$ cat src/rtl/seq_divider.sv
// Unsigned restoring divider: DW-bit dividend / VW-bit divisor -> quotient, remainder.
// Latency: DW+1 cycles from accepted start to done (1 cycle for divide-by-zero).
// Backpressure: none; start is ignored while busy, results hold until the next completion.
module seq_divider #(
  parameter int DW = 24,
  parameter int VW = 8
) (
  input  logic          clk,
  input  logic          rst_n,
  input  logic          start,
  input  logic [DW-1:0] dividend,
  input  logic [VW-1:0] divisor,
  output logic          busy,
  output logic          done,
  output logic [DW-1:0] quotient,
  output logic [VW-1:0] remainder,
  output logic          div_by_zero
);

  typedef enum logic [1:0] {IDLE, RUN, DONE} state_t;

  localparam int CW = (DW > 1) ? $clog2(DW) : 1;
  localparam logic [CW-1:0] LAST = CW'(DW - 1);

  state_t        state, state_nx;
  logic [CW-1:0] cnt;
  logic [DW-1:0] dq;       // dividend bits shift out at the top, quotient bits shift in at the bottom
  logic [VW:0]   part;     // one spare bit so the shifted value never overflows the compare
  logic [VW-1:0] dvs;
  logic          accept;
  logic          last;
  logic [VW:0]   shifted;
  logic [VW:0]   diff;
  logic          qbit;
  logic [VW:0]   part_nx;
  logic [DW-1:0] dq_nx;

  // One restoring step: bring in the next dividend bit, subtract if it fits.
  always_comb begin
    shifted = (part << 1) | {{VW{1'b0}}, dq[DW-1]};
    diff    = shifted - {1'b0, dvs};
    qbit    = (shifted >= {1'b0, dvs});
    part_nx = qbit ? diff : shifted;
    dq_nx   = {dq[DW-2:0], qbit};
  end

  // State register.
  always_ff @(posedge clk or negedge rst_n) begin
    if (!rst_n) state <= IDLE;
    else        state <= state_nx;
  end

  // Next-state and handshake outputs; a zero divisor skips RUN entirely.
  always_comb begin
    state_nx = state;
    busy     = 1'b0;
    done     = 1'b0;
    accept   = 1'b0;
    last     = 1'b0;
    case (state)
      IDLE: begin
        if (start) begin
          accept   = 1'b1;
          state_nx = (divisor == '0) ? DONE : RUN;
        end
      end
      RUN: begin
        busy = 1'b1;
        if (cnt == LAST) begin
          last     = 1'b1;
          state_nx = DONE;
        end
      end
      DONE: begin
        done = 1'b1;
        if (start) begin
          accept   = 1'b1;
          state_nx = (divisor == '0) ? DONE : RUN;
        end else begin
          state_nx = IDLE;
        end
      end
      default: state_nx = IDLE;
    endcase
  end

  // Operand capture on accept, then one iteration per RUN cycle.
  always_ff @(posedge clk or negedge rst_n) begin
    if (!rst_n) begin
      dq   <= '0;
      part <= '0;
      dvs  <= '0;
      cnt  <= '0;
    end else if (accept) begin
      dq   <= dividend;
      part <= '0;
      dvs  <= divisor;
      cnt  <= '0;
    end else if (state == RUN) begin
      dq   <= dq_nx;
      part <= part_nx;
      cnt  <= cnt + CW'(1);
    end
  end

  // Results load only on the edge entering DONE and hold otherwise.
  always_ff @(posedge clk or negedge rst_n) begin
    if (!rst_n) begin
      quotient    <= '0;
      remainder   <= '0;
      div_by_zero <= 1'b0;
    end else if (accept && divisor == '0) begin
      quotient    <= '1;
      remainder   <= dividend[VW-1:0];
      div_by_zero <= 1'b1;
    end else if (last) begin
      quotient    <= dq_nx;
      remainder   <= part_nx[VW-1:0];
      div_by_zero <= 1'b0;
    end
  end

endmodule

$ cat config.mk
export PLATFORM = asap7
export DESIGN_NAME = seq_divider
export DESIGN_NICKNAME = d
export VERILOG_FILES = /design/src/rtl/seq_divider.sv
export SDC_FILE = /design/constraint.sdc
export NUM_CORES = 1
export LEC_CHECK = 0
export BUFFER_PORTS_ARGS = -buffer_cell BUFx2_ASAP7_75t_R
export CAP_MARGIN = 25
export CELL_PAD_IN_SITES_DETAIL_PLACEMENT = 0
export CELL_PAD_IN_SITES_GLOBAL_PLACEMENT = 1
export CORE_UTILIZATION = 47
export CORNER = TC
export DETAILED_ROUTE_END_ITERATION = 8
export PLACE_DENSITY_LB_ADDON = 0.08
export SLEW_MARGIN = 20
export SYNTH_ARGS = -nofsm -noshare
export SYNTH_HDL_FRONTEND = slang
export SYNTH_SLANG_ARGS = --single-unit
$ cat constraint.sdc
# times in ps, capacitances in fF
create_clock -name clk -period 460 [get_ports clk]
set_input_delay 23 -clock clk [delete_from_list [all_inputs] [get_ports clk]]
set_output_delay 23 -clock clk [all_outputs]
set_load 0.5 [all_outputs]
# Word level (Yosys, flattened, before mapping)
# Index checks and enable logic that the tools add are counted.
# op_classes
reduce_logical	7
n_eq_ne	5
n_lt_le_gt_ge	1
n_bitwise	1
addsub	2
mux	24
# ops
op	count
two-way mux 24 bit	4
two-way mux 8 bit	5
two-way mux 5 bit	2
>= comparator 9 x 8 -> 1 bit	1
bitwise OR 9 x 1 -> 9 bit	1
logical NOT 8 bit	1
two-way mux 1 bit	8
two-way mux 2 bit	4
subtractor 8 bit	1
case mux 2 bit (3 select lines)	1
adder 5 x 1 -> 5 bit (second input constant)	1
equality test 5 bit (second input constant)	1
inequality test 2 bit (second input constant)	2
nonzero test 2 bit	2
equality test 2 x 1 -> 1 bit (second input constant)	1
equality test 2 bit (second input constant)	1
logical NOT 2 bit	1
AND reduction 2 bit	1
OR reduction 2 bit	1
logical AND 1 bit	1
# word_totals
register_bits	80
output_inout_bits	35
word_cells	48

# Logic depth before layout (Yosys ltp)
# Gate-level depths: netlist of the first run.
# logic_depth
depth_word	5
depth_mapped	10

# Least setup slack after synthesis of the first run
# No wires, ideal clock.
# synth_timing
path_type	reg2reg
from	register dvs[5]
to	register part[4]
setup_time_ps	21.0
t_arrival_ps	314.2
path_buffers	0
stages_incl_launch_ff	9
t_required_ps	439.0
synth_period_minus_slack_ps	335.2
setup_slack_ps	124.8
path_cell_list	DFFASRHQNx1 XNOR2x1 AND2x2 AOI221x1 OA31x2 OAI21x1 AND3x1 XNOR2x1 AO32x2
# synth_between
elab_chain_cells	4
# synth_rtl
item	line_no	source
start, declared	29	logic [VW-1:0] dvs;
start signal, assigned	97	dvs <= divisor;
>= comparator 9 x 8 -> 1 bit	42	qbit = (shifted >= {1'b0, dvs});
two-way mux 8 bit	43	part_nx = qbit ? diff : shifted;
two-way mux 8 bit	99	end else if (state == RUN) begin
two-way mux 8 bit	94	end else if (accept) begin
end signal, assigned	101	part <= part_nx;
end, declared	28	logic [VW:0] part;
# Every way passes these cells. The select of a mux whose other input is x is not followed.
# A chain may end at the register's enable or synchronous reset.

# Final worst setup path of the first run
# layout_timing
from	register state[0]
to	register remainder[0]
# layout_between
elab_chain_cells	5
elab_cells_between_ends	9
# layout_rtl
item	line_no	source
start, declared	25	state_t state, state_nx;
start signal, assigned	50	else state <= state_nx;
equality test 2 bit or logical NOT 2 bit (tied branches)	60	case (state)
OR reduction 2 bit (no line)	n/a	
two-way mux 1 bit	n/a	
logical AND 1 bit	112	end else if (accept && divisor == '0) begin
two-way mux 8 bit or nonzero test 2 bit (tied branches)	n/a	
end signal, assigned	114	remainder <= dividend[VW-1:0];
end signal, assigned	118	remainder <= part_nx[VW-1:0];
end, declared	16	output logic [VW-1:0] remainder,
# Parallel ways exist; a longest one is shown, timed or not.

==> impl_results.md, run 1 <==
- Status: completed
- Ys flop type: DFFASRHQNx1_ASAP7_75t_R
- Worst vdd rail ir drop: 0.008068 V
- Clock Tree Root: BUFx4_ASAP7_75t_R
- Critical Path Sink Type: register
- Post-synth design cell area: 59.66 µm²
- CTS resizes: 0
- Mean area per synthesized cell: 0.1534 µm²
- Ant diodes: 0
- Maximum number of pins on one net before global-route repair: 61
- Routed wl M4: 96 µm
- Avg WL per Cell: roughly 1.9 µm
- Detailed-routing wirelength on M2: 475 µm
- Hold Path Class: in2reg
- Startpoint type of the worst setup path: register
- Fraction of final layout cells sized beyond drive strength 1: 30.56%
- DR vias/cell: 6.570
- Standard-cell row count: 41
- Die width: between 10 and 15 µm
- Clock Latency Late Sink: 64 ps
- Setup repair after global routing missed its margin: false
- Routed length on M3: 614 µm
- Category of the critical setup timing path: reg2reg
- Required time reported for the critical path endpoint: 506 ps
- Die Span Y: around 13 µm
- Biggest fanout along the worst timing path: 37
- Maxcap violations: 0
- Final hold violation count: 0
- Vias in the first global route: just over 4000
- PD cells: about 15000 mW/mm²
- Number of distinct library cells after synthesis: 38
- Via count: 4323
- Number of CTS-inserted buffers: 9
- Clock transition time at the flip-flop clock pins of the worst setup and hold paths: 24 ps
- Count of nets after finishing: approximately 610
- Sequential fraction of the synthesis area: 50.83%
- Final-layout fill cell count: 702
- Number of detailed-route iterations in the first pass: 4
- Final weighted congestion in routability-driven placement: 0.5352
- Setup tns final: 0 ps
- Clock Skew: 4.003 ps
- Actual transition at the worst max-transition pin: roughly 160 ps
- Warnings, synthesis: 1
- Layout overhead on the synthesized area: 24.32%
- GRT Util Overall: between 8 and 9%
- Worst max-slew margin expressed relative to the limit: 50.03%
- Final setup violating endpoints: 0
- Post-CTS setup repair buffer count: 0
- Clock tree from TritonCTS: done
- Remaining routing DRC violations: 0
- Top-level I/O count: 70
- Initial Util: 47.98%
- Crit-path leading delay family: simple AND/OR/NAND/NOR gates
- Clock sinks: 80
- Critical path buffers and inverters: 3
- Number of synthesized register bits: 80
- Post-Route Utilization: 59.65%
- Buffers on Ports: 69
- H-tree level count: 3
- Critical path arrival: 442 ps
- Global-route wire length before repair: between 2000 and 2500 µm
- Slew Limit Fails: 0
- Drt first-iter violations: 80
- Slowest library cell on the worst path: DFFASRHQNx1_ASAP7_75t_R
- Critical path, cell by cell: INVx2, NAND2x1, OR4x1, INVx1, AND3x1, BUFx3, AO32x1, AO21x1, OR3x1
- Estimated wirelength of the detail-placed design: 848.6 µm
- Slowest stage delay, CP: 96 ps
- Die Footprint: 176.0 µm²
- Timing-limited maximum frequency: roughly 2500 MHz
- Async set-or-reset flop fraction in the synthesized netlist: between 90% and 100%
- Final period util: between 80% and 90%
- Leakage power: 0.04998 µW
- Remaining global-route overflow: 0
- Post-Syn Instances: 389
- Core area: 124.3 µm²
- Final period demand of the worst path: 395.5 ps
- Antenna Violating Nets Remaining: 0
- Fin Hold WS: 8.237 ps
- PnR Total Power: 1099 µW
- Total wire length: 1233 µm
- Clock tree buffer depth: 2
[where the power goes]
part	internal (µW)	total (µW)	leakage (µW)	switching, µW
combinational	288	541	0.0330	253
sequential	332	418	0.0146	85.8
clock	70.9	140	0.00234	69.0
[cells by family (layout without fill, tap and decap cells)]
| family | count (synthesis) | in the layout | synth area share [%] |
|---|---|---|---|
| AOI/OAI and AO/OA | 127 | 127 | 25.46 |
| buffers and inverters | 96 | 204 | 8.456 |
| DFF | 80 | 80 | 50.83 |
| and+or+nand+nor | 69 | 69 | 10.78 |
| xor gates and xnor gates | 12 | 12 | 3.397 |
| adders and majority gates | 4 | 4 | 1.002 |
| other | 1 | 80 | 0.07331 |
[through the flow]
step | cell area (µm²) | cells | worst slack [ps]
after detailed placement | 69.56 | 605 | 69.56
after global routing | 74.17 | 658 | 53.23
final | 74.17 | 658 | 64.53
after global placement | 69.56 | 605 | 76.98
after CTS | 74.02 | 656 | 62.95
after floorplan | 63.12 | 468 | 124.8
[metal layers]
layer	track usage (%)	up-vias	share of wire, %
M7	0	-	0
M6	0	0	0
M5	3.590	0	3.8
M4	2.339	46	7.8
M3	17.87	212	50
M2	20.46	2440	39
M1	-	1625	-
[sequential cells by signal, indices dropped and copies added, names as in the netlist]
register / cells
cnt: 5
quotient: 24
dvs: 8
state: 2
part: 8
remainder: 8
div_by_zero: 1
dq: 24
[worst min-delay path, delay by kind of cell]
kind                   cells  cell delay [ps]
buffers and inverters      2               33
AOI/OAI and AO/OA          1               17
and+or+nand+nor            1               15
[cell type report]
cell class	count	area (µm²)	share of cell area, %
timing repair buffer	115	8.558	11.54
sequential	80	30.33	40.89
clock buffer	14	1.750	2.359
tap	82	2.391	3.224
multi-input combinational	212	24.25	32.69
inverter	74	3.310	4.462
tie	80	3.499	4.718
clock inverter	1	0.08748	0.1179
[cells in the mapped netlist (4+ instances only)]
master                   instances  area share (%)
AND2x2_ASAP7_75t_R              10             1.5
AND3x1_ASAP7_75t_R              24             3.5
AO21x1_ASAP7_75t_R              36             5.3
AO22x1_ASAP7_75t_R               8             1.8
AO32x1_ASAP7_75t_R              22             4.3
AO32x2_ASAP7_75t_R               4            0.88
AOI21x1_ASAP7_75t_R              9             1.8
AOI22x1_ASAP7_75t_R             24             5.9
BUFx2_ASAP7_75t_R               15             1.8
BUFx3_ASAP7_75t_R                6            0.88
DFFASRHQNx1_ASAP7_75t_R         80              51
INVx1_ASAP7_75t_R               70             5.1
NAND2x1_ASAP7_75t_R             16             2.3
NOR2x1_ASAP7_75t_R               6            0.88
OA211x2_ASAP7_75t_R             10             2.0
OR3x1_ASAP7_75t_R                5            0.73
XNOR2x1_ASAP7_75t_R              7             2.1
XNOR2x2_ASAP7_75t_R              4             1.1
[cells in the final DEF (no fill, tap or decap), types with 2 or more instances in the layout]
| cell | count |
|---|---|
| AOI221x1_ASAP7_75t_R | 2 |
| AO21x1_ASAP7_75t_R | 36 |
| NOR2x1_ASAP7_75t_R | 6 |
| AO32x2_ASAP7_75t_R | 4 |
| AOI22x1_ASAP7_75t_R | 24 |
| DFFASRHQNx1_ASAP7_75t_R | 80 |
| NAND2x1_ASAP7_75t_R | 16 |
| AO221x1_ASAP7_75t_R | 2 |
| OA21x2_ASAP7_75t_R | 3 |
| AND3x1_ASAP7_75t_R | 24 |
| INVx1_ASAP7_75t_R | 70 |
| AND2x2_ASAP7_75t_R | 10 |
| BUFx2_ASAP7_75t_R | 108 |
| OR5x1_ASAP7_75t_R | 2 |
| TIEHIx1_ASAP7_75t_R | 80 |
| AO22x1_ASAP7_75t_R | 8 |
| OA211x2_ASAP7_75t_R | 10 |
| XNOR2x2_ASAP7_75t_R | 4 |
| AOI21x1_ASAP7_75t_R | 9 |
| OAI21x1_ASAP7_75t_R | 2 |
| MAJx2_ASAP7_75t_R | 3 |
| BUFx10_ASAP7_75t_R | 2 |
| XNOR2x1_ASAP7_75t_R | 7 |
| BUFx4_ASAP7_75t_R | 9 |
| OR4x1_ASAP7_75t_R | 2 |
| BUFx3_ASAP7_75t_R | 7 |
| OR3x1_ASAP7_75t_R | 5 |
| INVx2_ASAP7_75t_R | 3 |
| BUFx8_ASAP7_75t_R | 2 |
| OA31x2_ASAP7_75t_R | 3 |
| AO32x1_ASAP7_75t_R | 22 |
[worst paths after layout]
| check | depth (start not counted) | start | slack, ps | to |
|---|---|---|---|---|
| worst max-delay path | 9 | state[0] | 65 | remainder[0] |
| worst min-delay path | 4 | divisor[1] | 8 | dvs[1] |
| worst max register to register | 9 | state[0] | 65 | remainder[0] |
| worst min register to register | 1 | dq[9] | 52 | quotient[10] |
| max in group asynchronous | 4 | rst_n | 408 | dq[17] |
| min in group asynchronous | 4 | rst_n | 10 | quotient[0] |
[repair_timing]
action                     CTS  global route
hold endpoints to repair    57             2
setup endpoints to repair    0             0
hold buffers                36             2
(Power assumes the default switching activity.)
==> inputs of run 2 (changes only) <==
==> config.mk (replaced) <==
export PLATFORM = asap7
export DESIGN_NAME = seq_divider
export DESIGN_NICKNAME = d
export VERILOG_FILES = /design/src/rtl/seq_divider.sv
export SDC_FILE = /design/constraint.sdc
export NUM_CORES = 1
export LEC_CHECK = 0
export CAP_MARGIN = 25
export CELL_PAD_IN_SITES_DETAIL_PLACEMENT = 0
export CELL_PAD_IN_SITES_GLOBAL_PLACEMENT = 1
export CORE_UTILIZATION = 50
export CORNER = TC
export DETAILED_ROUTE_END_ITERATION = 8
export DONT_BUFFER_PORTS = 1
export PLACE_DENSITY_LB_ADDON = 0.08
export SLEW_MARGIN = 0
export SYNTH_ARGS = -nofsm -noshare
export SYNTH_HDL_FRONTEND = slang
export SYNTH_SLANG_ARGS = --single-unit
==> impl_results.md, run 2 (synthesis gave the netlist of run 1 again) <==
- Category of the critical setup timing path: reg2reg
- Hold Path Class: in2reg
- Critical Path Sink Type: register
- Maximum number of pins on one net before global-route repair: 81 (+33%)
- Worst reg-to-reg path cell count: 9 (unchanged)
- Capture point of the worst path: remainder[3]
- Critical path, cell by cell: INVx2, NAND2x1, OR4x1, INVx1, AND3x1, NOR2x1, AO22x1, BUFx2, AO21x1
- Timing startpoint of the critical path: state[0]
- Reg-to-reg slack, setup: 72 ps (+7 ps)
- Slew Limit Fails: 0 (unchanged)
- Maxcap violations: 0 (unchanged)
- Avg WL per Cell: 2.035 µm (+8.6%)
- Clock tree buffer depth: 2 (unchanged)
- Setup tns final: 0 ps (unchanged)
- GRT Util Overall: 9.628% (+0.65 points)
- Minimum setup slack in the final design: 71.79 ps (+7.260 ps)
- Biggest fanout along the worst timing path: 15 (-59%)
- Post-CTS setup repair buffer count: 0 (unchanged)
- Critical path buffers and inverters: 3 (unchanged)
- Stages on worst setup path: 9 (unchanged)
- Minimum setup slack after placement: 81.40 ps (+11.84 ps)
- Clock tree from TritonCTS: done
- Die Footprint: 167.0 µm² (-5.1%)
- Die Span Y: 12.92 µm (-2.6%)
- PD cells: 15180 mW/mm² (+2.4%)
- Count of nets after finishing: 575 (-5.4%)
- Crit-path leading delay family: simple AND/OR/NAND/NOR gates
- Buffers on Ports: 0 (-100%)
- Total wire length: 1268 µm (+2.8%)
- Clock Tree Root: BUFx4_ASAP7_75t_R
- Hold_buf cts: 71 (+97%)
- Startpoint type of the worst setup path: register
- Number of placed instances with taps included: 534 (-12%)
- Clock sinks: 80 (unchanged)
- Final-layout fill cell count: 664 (-5.4%)
- Final weighted congestion in routability-driven placement: 0.5568 (+4.0%)
- Worst max-slew margin expressed relative to the limit: 57.32% (+7.3 points)
- Die width: 12.92 µm (-2.6%)
- Via count: 4308 (-0.35%)
- Slowest library cell on the worst path: DFFASRHQNx1_ASAP7_75t_R
- Worst vdd rail ir drop: 0.006565 V (-19%)
- Number of detailed-route iterations in the first pass: 4 (unchanged)
- Leading cell types in the layout, fill and taps excluded: 80 x DFFASRHQNx1_ASAP7_75t_R, 80 x TIEHIx1_ASAP7_75t_R, 73 x BUFx2_ASAP7_75t_R, 70 x INVx1_ASAP7_75t_R, 36 x AO21x1_ASAP7_75t_R
- Largest registers: dq (24), quotient (24)
- Non-filler instance count after layout: 623 (-5.3%)
- Initial Util: 50.90% (+2.9 points)
- Drt first-iter violations: 98 (+23%)
- Setup repair after global routing missed its margin: false
- Fraction of final layout cells sized beyond drive strength 1: 26.34% (-4.2 points)
- Number of CTS-inserted buffers: 9 (unchanged)
- Vias in the first global route: 4040 (-1.8%)
- Layout overhead on the synthesized area: 20.28%
- Clock Skew: 4.394 ps (+0.3908 ps)
- Worst flop-to-flop path endpoint: remainder[3]
- Remaining global-route overflow: 0 (unchanged)
- Slowest stage delay, CP: 96 ps (about the same)
- Remaining routing DRC violations: 0 (unchanged)
- Timing-limited maximum frequency: 2576 MHz (+1.9%)
- Antenna Violating Nets Remaining: 0 (unchanged)
- Final hold violation count: 0 (unchanged)
- Estimated wirelength of the detail-placed design: 845.3 µm (-0.39%)
- Critical path arrival: 445 ps (+3 ps)
- Core area: 117.2 µm² (-5.7%)
- Final period demand of the worst path: 388.2 ps (-7.260 ps)
- Status: completed
- Clock Latency Late Sink: 63 ps (about the same)
- Actual transition at the worst max-transition pin: 136.6 ps (-23.32 ps)
- Ant diodes: 0 (unchanged)
- Required time reported for the critical path endpoint: 517 ps (+11 ps)
- Leakage power: 0.04727 µW (-5.4%)
- H-tree level count: 3 (unchanged)
- Global-route wire length before repair: 2052 µm (+0.79%)
- DR vias/cell: 6.915 (+5.3%)
- Top-level I/O count: 70 (unchanged)
- Final setup violating endpoints: 0 (unchanged)
- Clock transition time at the flip-flop clock pins of the worst setup and hold paths: 24 ps (about the same)
- Standard-cell row count: 40 (-2.4%)
- Final period util: 84.39% (-1.6 points)
- Reg-to-Reg Start: state[0]
==> run 2: how the worst min path moves through the flow <==
| stage | startpoint | endpoint | slack (ps) | depth (start not counted) |
|---|---|---|---|---|
| 2_1_floorplan | rst_n | cnt[0] | 2 | 0 |
| 4_1_cts | dividend[6] | dq[6] | 0.3 | 4 |
| 3_3_place_gp | rst_n | dq[18] | 3 | 0 |
| 3_5_place_dp | rst_n | dq[18] | 3 | 0 |
| 5_1_grt | dividend[0] | dq[0] | 0.4 | 4 |
| 6_report | dividend[0] | dq[0] | 2 | 4 |
==> run 2: cell type report <==
type	instances	area (µm²)	area share, %
clock buffers	13	1.545	2.154
well taps	80	2.333	3.251
inverters	74	3.310	4.612
repair buffers	82	6.357	8.858
clock inverters	2	0.1458	0.2032
multi-input cells	212	24.25	33.79
flip-flops and latches	80	30.33	42.26
tie cells	80	3.499	4.876
==> run 2: worst register-to-register path, stage by stage (launching register included) <==
cell and delay, ps:
DFFASRHQNx1_ASAP7_75t_R 96, INVx2_ASAP7_75t_R 21, NAND2x1_ASAP7_75t_R 13, OR4x1_ASAP7_75t_R 46
INVx1_ASAP7_75t_R 19, AND3x1_ASAP7_75t_R 34, NOR2x1_ASAP7_75t_R 57, AO22x1_ASAP7_75t_R 54
BUFx2_ASAP7_75t_R 20, AO21x1_ASAP7_75t_R 21
==> run 2: routing by layer <==
metal | global-route usage, % | routed length [µm] | vias up
M1 | - | - | 1559
M2 | 22.87 | 478 | 2415
M7 | 0 | 0 | -
M4 | 2.694 | 125 | 46
M3 | 19.13 | 619 | 288
M6 | 0 | 0 | 0
M5 | 2.758 | 46 | 0
==> run 2: power breakdown <==
group | leakage [µW] | switching, µW | internal [µW]
sequential | 0.0146 | 87.4 | 333
combinational | 0.0306 | 252 | 288
clock | 0.00208 | 67.1 | 62.6
==> run 2: metrics by stage <==
| step | util (%) | cell area [µm²] | total power (µW) | hold slack, ps |
|---|---|---|---|---|
| 6_report | 61.22 | 71.76 | 1089 | 1.776 |
| 5_1_grt | 61.22 | 71.76 | 1133 | 0.3900 |
| 4_1_cts | 61.03 | 71.54 | 1091 | 0.3322 |
| 3_5_place_dp | 55.00 | 64.47 | 920.3 | 3.189 |
| 3_3_place_gp | 55.00 | 64.47 | 914.9 | 3.219 |
| 2_1_floorplan | - | 63.12 | 867.1 | 1.837 |
==> inputs of run 3 (changes only) <==
--- a/config.mk
+++ b/config.mk
@@ -5,10 +5,11 @@
 export SDC_FILE = /design/constraint.sdc
 export NUM_CORES = 1
 export LEC_CHECK = 0
+export ABC_AREA = 1
 export CAP_MARGIN = 25
 export CELL_PAD_IN_SITES_DETAIL_PLACEMENT = 0
 export CELL_PAD_IN_SITES_GLOBAL_PLACEMENT = 1
-export CORE_UTILIZATION = 50
+export CORE_UTILIZATION = 46
 export CORNER = TC
 export DETAILED_ROUTE_END_ITERATION = 8
 export DONT_BUFFER_PORTS = 1
==> constraint.sdc (replaced) <==
# times in ps, capacitances in fF
create_clock -name clk -period 350 [get_ports clk]
set_input_delay 17.5 -clock clk [delete_from_list [all_inputs] [get_ports clk]]
set_output_delay 17.5 -clock clk [all_outputs]
set_load 0.5 [all_outputs]
==> impl_results.md, run 3 <==
- Reg-to-reg slack, setup: 25 ps (-47 ps)
- Core area: 136.0 µm² (+16%)
- Final setup violating endpoints: 0 (unchanged)
- Top-level I/O count: 70 (unchanged)
- Category of the critical setup timing path: reg2reg
- Global routing M4 resource utilization: 2.009% (-0.68 points)
- Clock transition time at the flip-flop clock pins of the worst setup and hold paths: 25 ps (about the same)
- Cell with the most instances after synthesis: DFFASRHQNx1_ASAP7_75t_R
- Standard-cell row count: 43 (+7.5%)
- Required time reported for the critical path endpoint: 396 ps (-121 ps)
- End of the worst hold path: dq[0]
- Routed wl M4: 107 µm (-14%)
- Cells on Worst Hold Path: 5 (+1)
- Detailed-routing wirelength on M2: 535 µm (+12%)
- Ys flop type: DFFASRHQNx1_ASAP7_75t_R
- Timing-limited maximum frequency: 3075 MHz (+19%)
- Buffers on Ports: 0 (unchanged)
- Minimum setup slack after placement: 24.12 ps (-57.28 ps)
- Clock sinks: 80 (unchanged)
- Leading cell types in the layout, fill and taps excluded: 110 x BUFx2_ASAP7_75t_R, 80 x DFFASRHQNx1_ASAP7_75t_R, 80 x TIEHIx1_ASAP7_75t_R, 75 x INVx1_ASAP7_75t_R, 36 x NAND2x1_ASAP7_75t_R
- Avg WL per Cell: 1.897 µm (-6.8%)
- Largest registers: dq (24), quotient (24)
- Most Used Layer, Global Route: M2
- Remaining global-route overflow: 0 (unchanged)
- Final-layout fill cell count: 756 (+14%)
- Worst flop-to-flop path endpoint: part[1]
- Number of CTS-inserted buffers: 9 (unchanged)
- Critical Path Sink Type: register
- Worst max-slew margin expressed relative to the limit: 50.56% (-6.8 points)
- DR vias/cell: 6.520 (-5.7%)
- Clock Tree Root: BUFx4_ASAP7_75t_R
- Slew Limit Fails: 0 (unchanged)
- Status: completed
- Clock tree from TritonCTS: done
- Setup tns final: 0 ps (unchanged)
- Post-synth design cell area: 63.73 µm² (+6.8%)
- Actual transition at the worst max-transition pin: 158.2 ps (+21.61 ps)
- Final period util: 92.93% (+8.5 points)
- Total wire length: 1349 µm (+6.4%)
- Routing usage on M3: 17.77% (-1.4 points)
- Via count: 4636 (+7.6%)
- Fraction of final layout cells sized beyond drive strength 1: 26.88% (+0.54 points)
- Most common cell after layout, fill and taps aside: BUFx2_ASAP7_75t_R
- Hold Path Class: in2reg
- Area share of the leading cell type in the synthesized netlist: 47.59% (-3.2 points)
- Ant diodes: 0 (unchanged)
- Clock tree buffer depth: 2 (unchanged)
- Async set-or-reset flop fraction in the synthesized netlist: 100.0% (unchanged)
- Die width: 13.77 µm (+6.6%)
- Final hold violation count: 0 (unchanged)
- H-tree level count: 3 (unchanged)
- GRT Util Overall: 8.980% (-0.65 points)
- M2 Track Usage GR: 20.78% (-2.1 points)
- Startpoint type of the worst setup path: register
- Warnings, synthesis: 1 (unchanged)
- Antenna Violating Nets Remaining: 0 (unchanged)
- Top cells by instance count after synthesis: 80 x DFFASRHQNx1_ASAP7_75t_R, 75 x INVx1_ASAP7_75t_R, 36 x NAND2x1_ASAP7_75t_R, 30 x OAI21x1_ASAP7_75t_R, 29 x NOR2x1_ASAP7_75t_R
- Biggest fanout along the worst timing path: 10 (-5)
- Remaining routing DRC violations: 0 (unchanged)
- Minimum setup slack in the final design: 24.75 ps (-47.03 ps)
- Number of detailed-route iterations in the first pass: 4 (unchanged)
- Critical path arrival: 371 ps (-74 ps)
- Clock Skew: 4.054 ps (-0.3401 ps)
- Worst vdd rail ir drop: 0.005855 V (-11%)
- Sequential fraction of the synthesis area: 47.59% (-3.2 points)
- Mean area per synthesized cell: 0.1492 µm² (-2.7%)
- Area of the multi-input gates: 28.10 µm² (+16%)
- Post-Syn Instances: 427 (+9.8%)
- Cell types occupying the most area after synthesis: DFFASRHQNx1_ASAP7_75t_R 48%, AOI22x1_ASAP7_75t_R 5.7%, OAI21x1_ASAP7_75t_R 5.5%, INVx1_ASAP7_75t_R 5.1%, NAND2x1_ASAP7_75t_R 4.9%
- Setup repair after global routing missed its margin: false
- Maxcap violations: 0 (unchanged)
- Die Span Y: 13.77 µm (+6.6%)
- PD cells: 21330 mW/mm² (+40%)
- Vias in the first global route: 4365 (+8.0%)
- Worst reg-to-reg path cell count: 9 (unchanged)
- Number of synthesized register bits: 80 (unchanged)
- Biggest area consumer among synthesized cells: DFFASRHQNx1_ASAP7_75t_R
- Initial Util: 46.84% (-4.1 points)
- Routed length on M3: 650 µm (+5.0%)
- Launch point of the worst hold path: dividend[0]
- Sequential cell area: 30.33 µm² (unchanged)
- Clock Latency Late Sink: 65 ps (+2 ps)
- Die Footprint: 189.6 µm² (+14%)
- Estimated wirelength of the detail-placed design: 928.7 µm (+9.9%)
- Count of nets after finishing: 656 (+14%)
- Layout overhead on the synthesized area: 24.11%
- Maximum number of pins on one net before global-route repair: 81 (unchanged)
- Drt first-iter violations: 94 (-4.1%)
- Number of distinct library cells after synthesis: 33 (-13%)
- Reg-to-Reg Start: part[5]
- Leakage power: 0.05099 µW (+7.9%)
- Global-route wire length before repair: 2181 µm (+6.3%)
- Final period demand of the worst path: 325.2 ps (-62.97 ps)
- Final weighted congestion in routability-driven placement: 0.5643 (+1.3%)
## run 3: changes by cell type in the layout (fill, tap and decap cells not counted), moves of 6 or more
cell                 delta
AO32x1_ASAP7_75t_R     -18
AO22x1_ASAP7_75t_R      -8
BUFx2_ASAP7_75t_R      +37
XOR2x2_ASAP7_75t_R      +7
XNOR2x1_ASAP7_75t_R     -7
AOI21x1_ASAP7_75t_R     +9
NAND2x1_ASAP7_75t_R    +20
AO21x1_ASAP7_75t_R     -16
NOR2x1_ASAP7_75t_R     +23
AO221x1_ASAP7_75t_R    +14
AND2x2_ASAP7_75t_R      -6
OAI21x1_ASAP7_75t_R    +28
OA211x2_ASAP7_75t_R    -10
## run 3: how the worst max path moves through the flow
stage	startpoint	end	slack (ps)	cells past startpoint
floorplan	part[0]	part[1]	56	10
global placement	part[5]	part[1]	29	9
detailed placement	part[5]	part[1]	24	9
CTS	part[5]	part[1]	25	9
global route	part[5]	part[1]	8	9
finish	part[5]	part[1]	25	9
## run 3: kinds of logic (layout without fill, tap and decap cells)
| kind of cell | after synthesis | count (layout) | synth area share, % |
|---|---|---|---|
| adder cells (fa/ha/maj) | 1 | 1 | 0.3203 |
| AND/OR/NAND/NOR | 112 | 112 | 16.66 |
| other | 1 | 80 | 0.06863 |
| AO/OA/AOI/OAI | 121 | 121 | 23.34 |
| flip-flops | 80 | 80 | 47.59 |
| XOR/XNOR | 15 | 15 | 3.775 |
| buffers and inverters | 97 | 216 | 8.259 |
## run 3: worst max-delay path: stages, from the launching register on
cell and delay, ps:
DFFASRHQNx1_ASAP7_75t_R 86, INVx1_ASAP7_75t_R 35, NOR2x1_ASAP7_75t_R 22, INVx1_ASAP7_75t_R 18
OAI21x1_ASAP7_75t_R 14, OAI21x1_ASAP7_75t_R 21, AOI21x1_ASAP7_75t_R 44, NAND2x1_ASAP7_75t_R 28
NAND2x1_ASAP7_75t_R 19, OAI21x1_ASAP7_75t_R 15
## run 3: power breakdown
group          switching (µW)  internal (µW)
Combinational             492            429
Clock                    97.3           86.7
Sequential                118            464
Total                     707            980
## run 3: layout make-up
cell class	instances	area share [%]
clock buffer	13	1.991
clock inverter	3	0.3318
inverter	78	4.442
multi-input combinational	249	35.52
sequential	80	38.34
tap	86	3.171
tie	80	4.424
timing repair buffer	122	11.78
## run 3: stage by stage
step / area (µm²) / hold WS, ps / instances / utilization (%) / power (µW)
after floorplan: 67.18 / -3.663 / 506 / - / 1326
after global placement: 68.96 / -1.937 / 584 / 50.69 / 1409
after detailed placement: 68.96 / -1.925 / 584 / 50.69 / 1417
after CTS: 78.95 / 0.2053 / 709 / 58.03 / 1688
after global routing: 79.10 / 1.063 / 711 / 58.14 / 1759
final: 79.10 / 2.786 / 711 / 58.14 / 1687
## run 3: repair_timing
| action | in CTS | in global routing |
|---|---|---|
| hold buffers | 109 | 2 |
| setup buffers | 0 | 0 |
| endpoints found under the hold margin | 121 | 8 |
## run 3: layer usage
metal  part of all wire, %  up-vias
M1                       -     1726
M2                      40     2570
M3                      48      274
M4                     7.9       66
M5                     4.2        0
M6                       0        0
M7                       0        -
